--- config.mk ---
export PLATFORM = asap7
export DESIGN_NAME = cpu_seq_ctl
export DESIGN_NICKNAME = d
export VERILOG_FILES = /design/src/rtl/cpu_seq_ctl.sv
export SDC_FILE = /design/constraint.sdc
export NUM_CORES = 1
export LEC_CHECK = 0
export BUFFER_PORTS_ARGS = -buffer_cell BUFx3_ASAP7_75t_R
export CAP_MARGIN = 20
export CORE_AREA = 1 1 6.4 6.6
export CORNER = BC
export DETAILED_ROUTE_END_ITERATION = 7
export DIE_AREA = 0 0 7.4 7.6
export PLACE_DENSITY = 0.79
export SYNTH_ARGS = -nofsm -noshare
export SYNTH_HDL_FRONTEND = slang
export SYNTH_SLANG_ARGS = --single-unit
--- constraint.sdc ---
# times in ps, capacitances in fF
create_clock -name clk -period 490 [get_ports clk]
set_input_delay 49 -clock clk [delete_from_list [all_inputs] [get_ports clk]]
set_output_delay 49 -clock clk [all_outputs]
set_load 5 [all_outputs]
--- src/rtl/cpu_seq_ctl.sv ---
// Instruction sequencer for the 8-bit accumulator core: 8-state fetch/decode/execute with registered controls.
// Define SINGLE_STEP_EN to add a step input and a WAIT state between instructions.
module cpu_seq_ctl #(
    parameter int CNT_W = 8
) (
    input  logic             clk,
    input  logic             reset,
    input  logic             ena,
    input  logic [2:0]       opcode,
    input  logic             zero,
`ifdef SINGLE_STEP_EN
    input  logic             step,
`endif
    output logic             inc_pc,
    output logic             load_pc,
    output logic             load_acc,
    output logic             load_ir,
    output logic             rd,
    output logic             wr,
    output logic             datactl_ena,
    output logic             halt,
    output logic [CNT_W-1:0] instr_cnt
);

    localparam logic [2:0] OP_HLT  = 3'b000;
    localparam logic [2:0] OP_SKZ  = 3'b001;
    localparam logic [2:0] OP_ADD  = 3'b010;
    localparam logic [2:0] OP_ANDD = 3'b011;
    localparam logic [2:0] OP_XORR = 3'b100;
    localparam logic [2:0] OP_LDA  = 3'b101;
    localparam logic [2:0] OP_STO  = 3'b110;
    localparam logic [2:0] OP_JMP  = 3'b111;

    typedef enum logic [3:0] {
        ST_IDLE   = 4'd0,
        ST_S0     = 4'd1,
        ST_S1     = 4'd2,
        ST_S2     = 4'd3,
        ST_S3     = 4'd4,
        ST_S4     = 4'd5,
        ST_S5     = 4'd6,
        ST_S6     = 4'd7,
        ST_S7     = 4'd8,
        ST_HALTED = 4'd9
`ifdef SINGLE_STEP_EN
        ,
        ST_WAIT   = 4'd10
`endif
    } state_t;

    state_t           st_q, st_d;
    logic             inc_pc_q, inc_pc_d;
    logic             load_pc_q, load_pc_d;
    logic             load_acc_q, load_acc_d;
    logic             load_ir_q, load_ir_d;
    logic             rd_q, rd_d;
    logic             wr_q, wr_d;
    logic             datactl_ena_q, datactl_ena_d;
    logic             halt_q, halt_d;
    logic [CNT_W-1:0] instr_cnt_q, instr_cnt_d;

    logic mem_rd_op;
    logic skz_taken;

    assign mem_rd_op = (opcode == OP_ADD) || (opcode == OP_ANDD) ||
                       (opcode == OP_XORR) || (opcode == OP_LDA);
    assign skz_taken = (opcode == OP_SKZ) && zero;

    always_comb begin
        st_d        = ST_IDLE;
        instr_cnt_d = instr_cnt_q;
        if (reset) begin
            st_d        = ST_IDLE;
            instr_cnt_d = '0;
        end else begin
            case (st_q)
                ST_IDLE: st_d = ena ? ST_S0 : ST_IDLE;
                ST_S0:   st_d = ST_S1;
                ST_S1:   st_d = ST_S2;
                ST_S2:   st_d = ST_S3;
                // halt_q already reflects the HLT decode latched on entry to S3
                ST_S3: begin
                    if (halt_q) begin
                        st_d        = ST_HALTED;
                        instr_cnt_d = instr_cnt_q + CNT_W'(1);
                    end else begin
                        st_d = ST_S4;
                    end
                end
                ST_S4:   st_d = ST_S5;
                ST_S5:   st_d = ST_S6;
                ST_S6:   st_d = ST_S7;
                ST_S7: begin
                    instr_cnt_d = instr_cnt_q + CNT_W'(1);
`ifdef SINGLE_STEP_EN
                    st_d = ena ? ST_WAIT : ST_IDLE;
`else
                    st_d = ena ? ST_S0 : ST_IDLE;
`endif
                end
                ST_HALTED: st_d = ST_HALTED;
`ifdef SINGLE_STEP_EN
                ST_WAIT: begin
                    if (!ena)      st_d = ST_IDLE;
                    else if (step) st_d = ST_S0;
                    else           st_d = ST_WAIT;
                end
`endif
                default: st_d = ST_IDLE;
            endcase
        end
    end

    // Outputs are decoded from the state being entered so they are valid for that whole state.
    always_comb begin
        inc_pc_d      = 1'b0;
        load_pc_d     = 1'b0;
        load_acc_d    = 1'b0;
        load_ir_d     = 1'b0;
        rd_d          = 1'b0;
        wr_d          = 1'b0;
        datactl_ena_d = 1'b0;
        halt_d        = 1'b0;
        case (st_d)
            ST_S0: begin
                rd_d      = 1'b1;
                load_ir_d = 1'b1;
            end
            ST_S1: begin
                rd_d      = 1'b1;
                load_ir_d = 1'b1;
                inc_pc_d  = 1'b1;
            end
            ST_S3: begin
                inc_pc_d = 1'b1;
                halt_d   = (opcode == OP_HLT);
            end
            ST_S4: begin
                rd_d          = mem_rd_op;
                inc_pc_d      = skz_taken;
                load_pc_d     = (opcode == OP_JMP);
                datactl_ena_d = (opcode == OP_STO);
            end
            ST_S5: begin
                rd_d          = mem_rd_op;
                load_acc_d    = mem_rd_op;
                inc_pc_d      = skz_taken || (opcode == OP_JMP);
                load_pc_d     = (opcode == OP_JMP);
                wr_d          = (opcode == OP_STO);
                datactl_ena_d = (opcode == OP_STO);
            end
            ST_S6: begin
                rd_d          = mem_rd_op;
                datactl_ena_d = (opcode == OP_STO);
            end
            ST_HALTED: halt_d = 1'b1;
            default: ;
        endcase
    end

    always_ff @(posedge clk) begin
        st_q          <= st_d;
        inc_pc_q      <= inc_pc_d;
        load_pc_q     <= load_pc_d;
        load_acc_q    <= load_acc_d;
        load_ir_q     <= load_ir_d;
        rd_q          <= rd_d;
        wr_q          <= wr_d;
        datactl_ena_q <= datactl_ena_d;
        halt_q        <= halt_d;
        instr_cnt_q   <= instr_cnt_d;
    end

    assign inc_pc      = inc_pc_q;
    assign load_pc     = load_pc_q;
    assign load_acc    = load_acc_q;
    assign load_ir     = load_ir_q;
    assign rd          = rd_q;
    assign wr          = wr_q;
    assign datactl_ena = datactl_ena_q;
    assign halt        = halt_q;
    assign instr_cnt   = instr_cnt_q;

endmodule

* Word level (Yosys, flattened, before mapping)
Index checks and enable logic that the tools add are counted. W data, S select, Z words.
Storage, ports and cells: output and inout bits 16, input bits 7, register bits 20
Cells by class: $add $sub $neg 1, equal/unequal tests 24, reductions and logical operators 14, multiplexer cells 10
Operators with widths (number):
- $pmux W4 S9 | 1
- $eq A4 B3 Y1 const B | 8
- $pmux W8 S2 | 1
- $eq A3 B3 Y1 const B | 4
- $eq A4 B2 Y1 const B | 3
- $eq A4 B4 Y1 const B | 3
- $add A8 B1 Y8 const B | 1
- $eq A4 B1 Y1 const B | 2
- $mux W4 | 2
- $mux W8 | 1
- $reduce_or A2 Y1 | 4
- $eq A3 B2 Y1 const B | 2
- $logic_not A4 Y1 | 1
- $logic_or A1 B1 Y1 | 4
- $pmux W1 S2 | 2
- $eq A3 B1 Y1 const B | 1
- $logic_not A3 Y1 | 1
- $pmux W1 S3 | 1
- $reduce_or A3 Y1 | 1
- $mux W1 | 2
- $ne A2 B2 Y1 const B | 1
- $reduce_and A2 Y1 | 1
- $reduce_bool A2 Y1 | 1
- $logic_and A1 B1 Y1 | 1

* Logic depth before layout (Yosys ltp)
Gate-level depths: netlist of run 1.
depth in word-level cells 7, gate-level depth with buffers 7

* Worst setup path after synthesis of run 1
No wires, ideal clock.
kind register -> register, from register st_q[1], to register datactl_ena_q (netlist: datactl_ena), clock period less this slack 169.8 ps, setup slack 320.2 ps, buffers on the path 1, stages on the path, launching flop included 7, arrival time 154.4 ps, required time 474.6 ps, path through DFFHQNx1 > BUFx6f > OR3x1 > AND4x1 > OA21x2 > AND4x1 > AND4x2
On the way: word-level cells in the longest chain between the ends 6
Ends and longest elaborated chain:
- start: declaration | line 51 | state_t st_q, st_d;
- start signal: assignment | line 162 | st_q <= st_d;
- $eq A4 B4 Y1 or $logic_not A4 Y1 (tied branches) | line 76 | case (st_q)
- $reduce_or A2 Y1 (no source line)
- $pmux W4 S9 * | line 76
- $mux W4 * | line 72 | if (reset) begin
- net st_d[2] | line 51
- $eq A4 B3 Y1 | line 124 | case (st_d)
- $reduce_or A3 Y1 (no source line) *
- end signal: assignment | line 169 | datactl_ena_q <= datactl_ena_d;
- end: declaration | line 58 | logic datactl_ena_q, datactl_ena_d;
The timed path passes the listed nets; every way through them passes the cells marked *. A chain may end at the register's enable or synchronous reset.

* Worst setup path in the final report of run 1
from register st_q[1], to register load_pc_q (netlist: load_pc)
On the way: word-level cells in the longest chain between the ends 6
Ends and longest elaborated chain:
- $eq A4 B4 Y1 or $logic_not A4 Y1 (tied branches) | line 76
- $reduce_or A2 Y1 (no source line)
- $pmux W4 S9 * | line 76
- $mux W4 * | line 72
- $eq A4 B3 Y1 | line 124
- $reduce_or A2 Y1 (no source line) *
- end signal: assignment | line 164 | load_pc_q <= load_pc_d;
- end: declaration | line 53 | logic load_pc_q, load_pc_d;
Every way passes the cells marked *; elsewhere a longest branch is shown, timed or not.

==> results.cfg, run 1 <==
[floorplan]
dieHeight_um = 7.60
coreArea_um2 = 28.9
rows = 20
die_area_um2 = 56.2
ios = 23
start_util = 0.535
fp.dieW_um = 7.40

[route]
drc = 0
viasPerCell = 6.23
dr.pass1.iters = 2
totalWireLength_um = 260
vias = 1141
drt-initial-drc-count = 12
wire_per_inst_um = 1.42
drtAntennaViolNets = 0

[cts]
cts_buffers = 3
cts_setup_buffers = 0
clk_path_buf_depth = 2
path_clk_slew_ps = 24
hold_buffers = 0
post_cts_resized = 0
clock_latency_ps = 34
cts_root_buf = BUFx2
cts.sinks = 20
htreeDepth = 1
cts_tree = built

[min_path]
whs_path_depth = 2
hold_class = in2reg
min_to = instr_cnt[5]$_SDFFE_PP0P_
hp-start = reset

[power]
irDropWorstVdd_mv = 3.42
power_uw = 114
power_density_mw_per_mm2 = 6310
p_leak_nw = 11.2

[finish]
n_fill_cell = 172
diodes = 0
synthToLayoutAreaGrowth_pct = 16.6
design_area_um2 = 18.0
drive_gt1_frac = 0.350
layoutNonFillerInstCount = 183
utilization = 0.624
fin_nets = 152

[synthesis]
synth_comb_area_leader = simple AND/OR/NAND/NOR gates
async_flop_share = 0
synth-compound-area-share = 0.215
synthesis.instances = 124
synth_area_um2 = 15.4
synth_nets = 131
synth_seq_cells = 20
avgSynthCellArea_um2 = 0.125
synth_top_area_share = 0.378
synthTopCellsByCount = 25 x INVx1, 20 x DFFHQNx1, 9 x AO21x1, 8 x AND3x1
yosysWarnings = 1
synth_adder_area_share = 0
yosysMostFrequentCell = INVx1
synthTopCellsByArea = DFFHQNx1 38%, INVx1 7.1%, AO21x1 5.1%
yosysSeqAreaShare = 0.378
synth_xor_area_frac = 0.0415
yosysUniqueCellTypes = 30
synth_ff_type = DFFHQNx1
yosys.area_share.simple = 0.243
synth.largest_area_cell = DFFHQNx1

[global_route]
grt-ovfl-total = 0
grt_pass1_wl_um = 432
grt_use_total = 0.0603
grt_max_degree = 16
grt_pass1_vias = 1033

[run_status]
status = finished, final reports clean

[sta]
fin_crit_sh = 0.390
setup_viol = 0
tns_ps = 0
maxSlewViolCount = 0
final-hold-violation-count = 0
rsz0062_at_grt = false
max_freq_mhz = 5230
slew_headroom = 0.781
fin_crit_ps = 191
worstMarginPinSlew_ps = 70.0
clock_skew_ps = 2.92

[worst_setup_path]
r2r-start = st_q[1]$_DFF_P_
crit_chain = NAND2x1, OR2x2, AND4x1, AND3x1, AND3x1
critPathRequiredTime_ps = 517
ff2ff_path_depth = 5
setup.worst_path.class = reg2reg
r2r_end = load_pc$_SDFF_PN0_
endpoint_kind = flop
crit_slowest_cell = DFFHQNx1
cp_slowest_stage_delay_ps = 66
r2r_setup_slack_ps = 299
crit_fanout = 10
cp.arrival_ps = 218
crit_path_start_kind = flop
crit_top_cell = AND3x1

[run]
maxCapViolations = 0

[place]
dp_cells = 180
placed_cell_area_um2 = 17.8
port_buffers = 22
gp_routability_congestion = 0.481
hpwl_um = 199
-- worst max-delay path, delay by kind of cell, from the launching register on --
| family | cells | cell delay [ps] |
|---|---|---|
| flops | 1 | 66 |
| simple gates | 5 | 117 |
-- per-stage QoR --
step,hold slack [ps],worst slack (ps)
floorplan,44.3,320
global placement,49.9,283
detailed placement,50.8,281
CTS,18.9,302
global route,18.5,295
finish,19.2,299
-- state kept, by name, indices dropped and copies added, names as in the netlist --
name,count
rd,1
instr_cnt,8
wr,1
load_pc,1
datactl_ena,1
st_q,4
load_ir,1
load_acc,1
halt,1
inc_pc,1
-- layout make-up --
class | instances | area [um^2] | share of cell area
Timing Repair Buffer | 22 | 1.92 | 0.107
Inverter | 26 | 1.15 | 0.0640
Sequential cell | 20 | 5.83 | 0.324
Clock buffer | 3 | 0.219 | 0.0121
Tap cell | 40 | 1.17 | 0.0648
Multi-Input combinational cell | 72 | 7.71 | 0.428
-- logic make-up (layout without fill, tap and decap cells) --
| kind of cell | count (synthesis) | after routing |
|---|---|---|
| AND/OR/NAND/NOR | 39 | 39 |
| buffers and inverters | 32 | 51 |
| AO/OA/AOI/OAI | 29 | 29 |
| flip-flops | 20 | 20 |
| XOR/XNOR | 4 | 4 |
-- routing by layer --
layer / up-vias / wire length, um / GRT usage
M1: 456 / - / -
M2: 600 / 92 / 0.127
M3: 69 / 130 / 0.117
M4: 16 / 25 / 0.0241
M5: 0 / 11 / 0.0277
M6: 0 / 0 / 0
M7: - / 0 / 0
-- where the power goes --
part / internal, mW / total [mW] / switching [mW] / leakage [nW]
Clock: 0.00840 / 0.0266 / 0.0182 / 0.130
Combinational: 0.00981 / 0.0200 / 0.0102 / 7.81
Sequential: 0.0639 / 0.0670 / 0.00314 / 3.28
-- how the worst max path moves through the flow --
| stage | slack [ps] | startpoint | to |
|---|---|---|---|
| global route | 295 | st_q[1]$_DFF_P_ | load_pc$_SDFF_PN0_ |
| CTS | 302 | st_q[1]$_DFF_P_ | load_pc$_SDFF_PN0_ |
| floorplan | 320 | st_q[1]$_DFF_P_ | datactl_ena$_SDFF_PN0_ |
| global placement | 283 | reset | datactl_ena$_SDFF_PN0_ |
| finish | 299 | st_q[1]$_DFF_P_ | load_pc$_SDFF_PN0_ |
| detailed placement | 281 | reset | datactl_ena$_SDFF_PN0_ |
-- cell usage in the layout, fill, tap and decap left out, drive strengths merged, types with 3 or more instances in the layout --
cell type / netlist / final
INV: 26 / 26
BUF: 6 / 25
DFFHQN: 20 / 20
AO21: 9 / 9
AND3: 9 / 9
OA21: 7 / 7
OR3: 7 / 7
AND4: 6 / 6
NAND2: 5 / 5
OAI21: 4 / 4
AND2: 4 / 4
OA211: 3 / 3
AOI211: 3 / 3
No activity file was read; power rests on OpenSTA's default activity.
==> run 2, diff against run 1 <==
--- a/config.mk
+++ b/config.mk
@@ -7,11 +7,11 @@
 export LEC_CHECK = 0
 export BUFFER_PORTS_ARGS = -buffer_cell BUFx3_ASAP7_75t_R
 export CAP_MARGIN = 20
-export CORE_AREA = 1 1 6.4 6.6
+export CORE_AREA = 1 1 6.8 7
 export CORNER = BC
 export DETAILED_ROUTE_END_ITERATION = 7
-export DIE_AREA = 0 0 7.4 7.6
-export PLACE_DENSITY = 0.79
+export DIE_AREA = 0 0 7.8 8
+export PLACE_DENSITY = 0.73
 export SYNTH_ARGS = -nofsm -noshare
 export SYNTH_HDL_FRONTEND = slang
 export SYNTH_SLANG_ARGS = --single-unit
==> constraint.sdc (replaced) <==
# times in ps, capacitances in fF
create_clock -name clk -period 170 [get_ports clk]
set_input_delay 17 -clock clk [delete_from_list [all_inputs] [get_ports clk]]
set_output_delay 17 -clock clk [all_outputs]
set_load 5 [all_outputs]
==> results.cfg, run 2 (synthesis results as in run 1) <==
[run_status]
status = complete, but fails checks
violations = negative setup slack

[global_route]
grt_pass1_wl_um = 477
grt-ovfl-total = 0
grt_max_degree = 12
grt_use_total = 0.0589
grt_pass1_vias = 1195

[place]
hpwl_um = 232
placed_cell_area_um2 = 19.5
port_buffers = 22
gp_routability_congestion = 0.491

[cts]
clock_latency_ps = 35
htreeDepth = 1
path_clk_slew_ps = 27
clk_path_buf_depth = 2
cts_root_buf = BUFx2
cts_tree = built
cts_buffers = 3
cts.sinks = 20

[route]
dr.pass1.iters = 2
drtAntennaViolNets = 0
wire_per_inst_um = 1.35
drc = 0
vias = 1193
totalWireLength_um = 284
viasPerCell = 5.68
drt-initial-drc-count = 22

[sta]
fin_crit_sh = 1.00
clock_skew_ps = 3.18
fin_ws_ps = -0.758
worstMarginPinSlew_ps = 47.5
final-hold-violation-count = 0
slew_headroom = 0.851
max_freq_mhz = 5860
rsz0062_at_grt = true
tns_ps = -0.758
fin_crit_ps = 171
setup_viol = 1
maxSlewViolCount = 0

[run]
maxCapViolations = 0

[floorplan]
fp.dieW_um = 7.80
coreArea_um2 = 32.5
rows = 21
die_area_um2 = 62.4
ios = 23
start_util = 0.476
dieHeight_um = 8

[power]
power_density_mw_per_mm2 = 17900
seqPwrFrac = 0.515
switching_share = 0.272
p_leak_nw = 14.4
irDropWorstVdd_mv = 10.1
combPwrFrac = 0.227
switchingPower_uw = 99.7
intPower_uw = 266
pwr-share-clk = 0.258

[finish]
drive_gt1_frac = 0.464
synthToLayoutAreaGrowth_pct = 32.6
layout_common_cells = 38 x BUFx3, 24 x INVx1, 19 x DFFHQNx1
final_common_cell = BUFx3
diodes = 0
design_area_um2 = 20.5
fin_nets = 176
largest_reg_flops = 8

[worst_setup_path]
crit_path_start_kind = flop
setup.worst_path.class = reg2reg
critPathRequiredTime_ps = 197
cp.arrival_ps = 197
endpoint_kind = flop
crit_fanout = 7

[min_path]
hold_class = in2reg
## run 2: final cells by class
class	count	area [um^2]
clock buffer	4	0.335
fill	185	12.0
inverter	26	1.17
multi-input combinational	72	7.77
sequential	20	5.85
tap	42	1.22
timing repair buffer	46	4.13
## run 2: path summary, 6_finish.rpt
check	from	end	slack, ps	depth (start not counted)
worst min register to register	st_q[3]$_DFF_P_	st_q[1]$_DFF_P_	40	1
worst min-delay path	opcode[2]	load_pc$_SDFF_PN0_	6	3
worst max-delay path	st_q[1]$_DFF_P_	datactl_ena$_SDFF_PN0_	-0.8	6
worst max register to register	st_q[1]$_DFF_P_	datactl_ena$_SDFF_PN0_	-0.8	6
## run 2: what timing repair did
action,4_1_cts,5_1_grt
cloned,0,0
pin swaps,2,2
endpoints found under the setup margin,2,2
gates resized for setup,1,2
endpoints found under the hold margin,4,0
hold buffers,5,0
setup buffers,1,1
## run 2: worst max-delay path, cell delays in order (launching register included)
cell      delay (ps)
DFFHQNx1          42
BUFx6f            17
OR3x1             15
AND4x1            22
OA21x2            18
AND4x1            23
AND4x2            25
## run 2: per-layer routing
| metal | vias up | track usage | wire length [um] |
|---|---|---|---|
| M7 | - | 0 | 0 |
| M6 | 0 | 0 | 0 |
| M5 | 0 | 0.0278 | 15 |
| M4 | 18 | 0.0196 | 21 |
| M3 | 53 | 0.122 | 146 |
| M2 | 617 | 0.118 | 100 |
| M1 | 505 | - | - |
## run 2: power groups by stage
stage	Clock, mW	Combinational (mW)	Sequential [mW]
2_1_floorplan	0	0.0550	0.194
3_3_place_gp	0	0.0767	0.195
3_5_place_dp	0	0.0775	0.195
4_1_cts	0.0964	0.0802	0.188
5_1_grt	0.101	0.0859	0.189
6_report	0.0944	0.0832	0.188
## run 2: per-stage QoR
stage | hold slack (ps) | instances | worst slack, ps | total power [mW] | utilization
global placement | 25.8 | 199 | 0.471 | 0.271 | 0.601
finish | 5.92 | 210 | -0.758 | 0.366 | 0.631
detailed placement | 26.0 | 199 | -2.48 | 0.272 | 0.601
CTS | 5.61 | 209 | 0.702 | 0.364 | 0.626
global route | 5.48 | 210 | -2.57 | 0.375 | 0.631
floorplan | 12.3 | 124 | 0.204 | 0.248 | -
==> run 3, diff against run 2 <==
--- a/config.mk
+++ b/config.mk
@@ -5,7 +5,7 @@
 export SDC_FILE = /design/constraint.sdc
 export NUM_CORES = 1
 export LEC_CHECK = 0
-export BUFFER_PORTS_ARGS = -buffer_cell BUFx3_ASAP7_75t_R
+export BUFFER_PORTS_ARGS = -buffer_cell BUFx2_ASAP7_75t_R
 export CAP_MARGIN = 20
 export CORE_AREA = 1 1 6.8 7
 export CORNER = BC
==> results.cfg, run 3 (synthesis results as in run 1) <==
[route]
drt-m2-wl_um = 97
totalWireLength_um = 274
drt-initial-drc-count = 16
drc = 0
viasPerCell = 5.67
wl_m4_um = 24
vias = 1184
dr.pass1.iters = 2
drtAntennaViolNets = 0
wire_per_inst_um = 1.31
route.m3.wl_um = 134

[worst_setup_path]
cp.arrival_ps = 197
setup.worst_path.class = reg2reg
crit_top_cell = AND3x1
endpoint_kind = flop
crit_path_start_kind = flop
crit_slowest_cell = DFFHQNx2
crit_buf_inv = 0
critPathTopFamily = simple AND/OR/NAND/NOR gates
crit_fanout = 8
crit_chain = NAND2x1, OR2x2, AND4x1, AND3x1, AND3x1
cp_slowest_stage_delay_ps = 56
critPathRequiredTime_ps = 198

[sta]
slew_headroom = 0.898
final-hold-violation-count = 0
fin_hold_ws_ps = 1.04
max_freq_mhz = 5940
clock_skew_ps = 2.45
worstMarginPinSlew_ps = 32.7
rsz0062_at_grt = true
setup_viol = 0
maxSlewViolCount = 0
fin_crit_ps = 168
fin_crit_sh = 0.990

[finish]
fin_nets = 176
largest_reg_flops = 8
final_common_cell = BUFx2
drive_gt1_frac = 0.455
n_fill_cell = 170
diodes = 0
synthToLayoutAreaGrowth_pct = 28.7
layout_common_cells = 29 x BUFx2, 25 x INVx1, 19 x DFFHQNx1, 19 x BUFx3

[cts]
cts_root_buf = BUFx2
path_clk_slew_ps = 24
cts_tree = built
htreeDepth = 1
cts_buffers = 3
cts.sinks = 20
clock_latency_ps = 34
clk_path_buf_depth = 2

[floorplan]
ios = 23
coreArea_um2 = 32.5
dieHeight_um = 8
die_area_um2 = 62.4
rows = 21
start_util = 0.476
fp.dieW_um = 7.80

[power]
seqPwrFrac = 0.550
p_leak_nw = 13.4
power_uw = 342
switchingPower_uw = 94.0
switching_share = 0.275
combPwrFrac = 0.227
power_density_mw_per_mm2 = 17200
intPower_uw = 248
irDropWorstVdd_mv = 9.58
pwr-share-clk = 0.223

[run]
maxCapViolations = 0

[place]
port_buffers = 22
gp_routability_congestion = 0.479
hpwl_um = 217

[global_route]
grt_max_degree = 11
grt_pass1_wl_um = 453
grt-ovfl-total = 0
grt_use_total = 0.0549
grt_pass1_vias = 1105

[min_path]
hold_class = in2reg

[run_status]
status = finished, final reports clean
==> run 3: worst paths after layout <==
kind	from	end	slack, ps	depth (start not counted)
max	st_q[0]$_DFF_P_	load_pc$_SDFF_PN0_	2	5
max reg2reg	st_q[0]$_DFF_P_	load_pc$_SDFF_PN0_	2	5
min	reset	instr_cnt[5]$_SDFFE_PP0P_	1	3
min reg2reg	instr_cnt[7]$_SDFFE_PP0P_	instr_cnt[7]$_SDFFE_PP0P_	56	3
==> run 3: power groups by stage <==
stage               sequential, mW  clock, mW  combinational (mW)
detailed placement           0.195          0              0.0732
global placement             0.195          0              0.0729
CTS                          0.188     0.0786              0.0750
floorplan                    0.194          0              0.0550
finish                       0.188     0.0763              0.0775
global route                 0.189     0.0832              0.0801
==> run 3: through the flow <==
step / TNS [ps] / utilization / cell area [um^2] / std cells / setup slack, ps
final: 0 / 0.612 / 19.9 / 209 / 1.64
after global routing: -2.98 / 0.612 / 19.9 / 209 / -1.48
after CTS: 0 / 0.604 / 19.6 / 206 / 1.31
after detailed placement: -10.2 / 0.590 / 19.2 / 200 / -4.61
after global placement: -6.29 / 0.590 / 19.2 / 200 / -2.69
after floorplan: 0 / - / 15.4 / 124 / 0.204
==> run 3: layout make-up <==
class,instances,area [um^2],area share
multi-input cells,72,7.73,0.389
well taps,42,1.22,0.0616
repair buffers,46,3.70,0.186
clock buffers,3,0.219,0.0110
flip-flops and latches,20,5.85,0.294
inverters,26,1.15,0.0580
==> run 3: routing by layer <==
layer | share of wire | vias up | track usage
M3 | 0.49 | 70 | 0.110
M6 | 0 | 0 | 0
M7 | 0 | - | 0
M5 | 0.062 | 0 | 0.0272
M1 | - | 504 | -
M4 | 0.088 | 19 | 0.0176
M2 | 0.35 | 591 | 0.114
==> run 3: repair_timing <==
action,4_1_cts,5_1_grt
gates resized for setup,1,1
endpoints found under the setup margin,2,5
gates cloned,0,0
pin swaps,0,3
setup buffers,0,2
hold buffers,3,1
hold endpoints to repair,3,1
==> run 3: worst register-to-register path, delay by kind of cell (launching register included) <==
family | cells | stage delay, ps
DFF | 1 | 56
and+or+nand+nor | 5 | 107
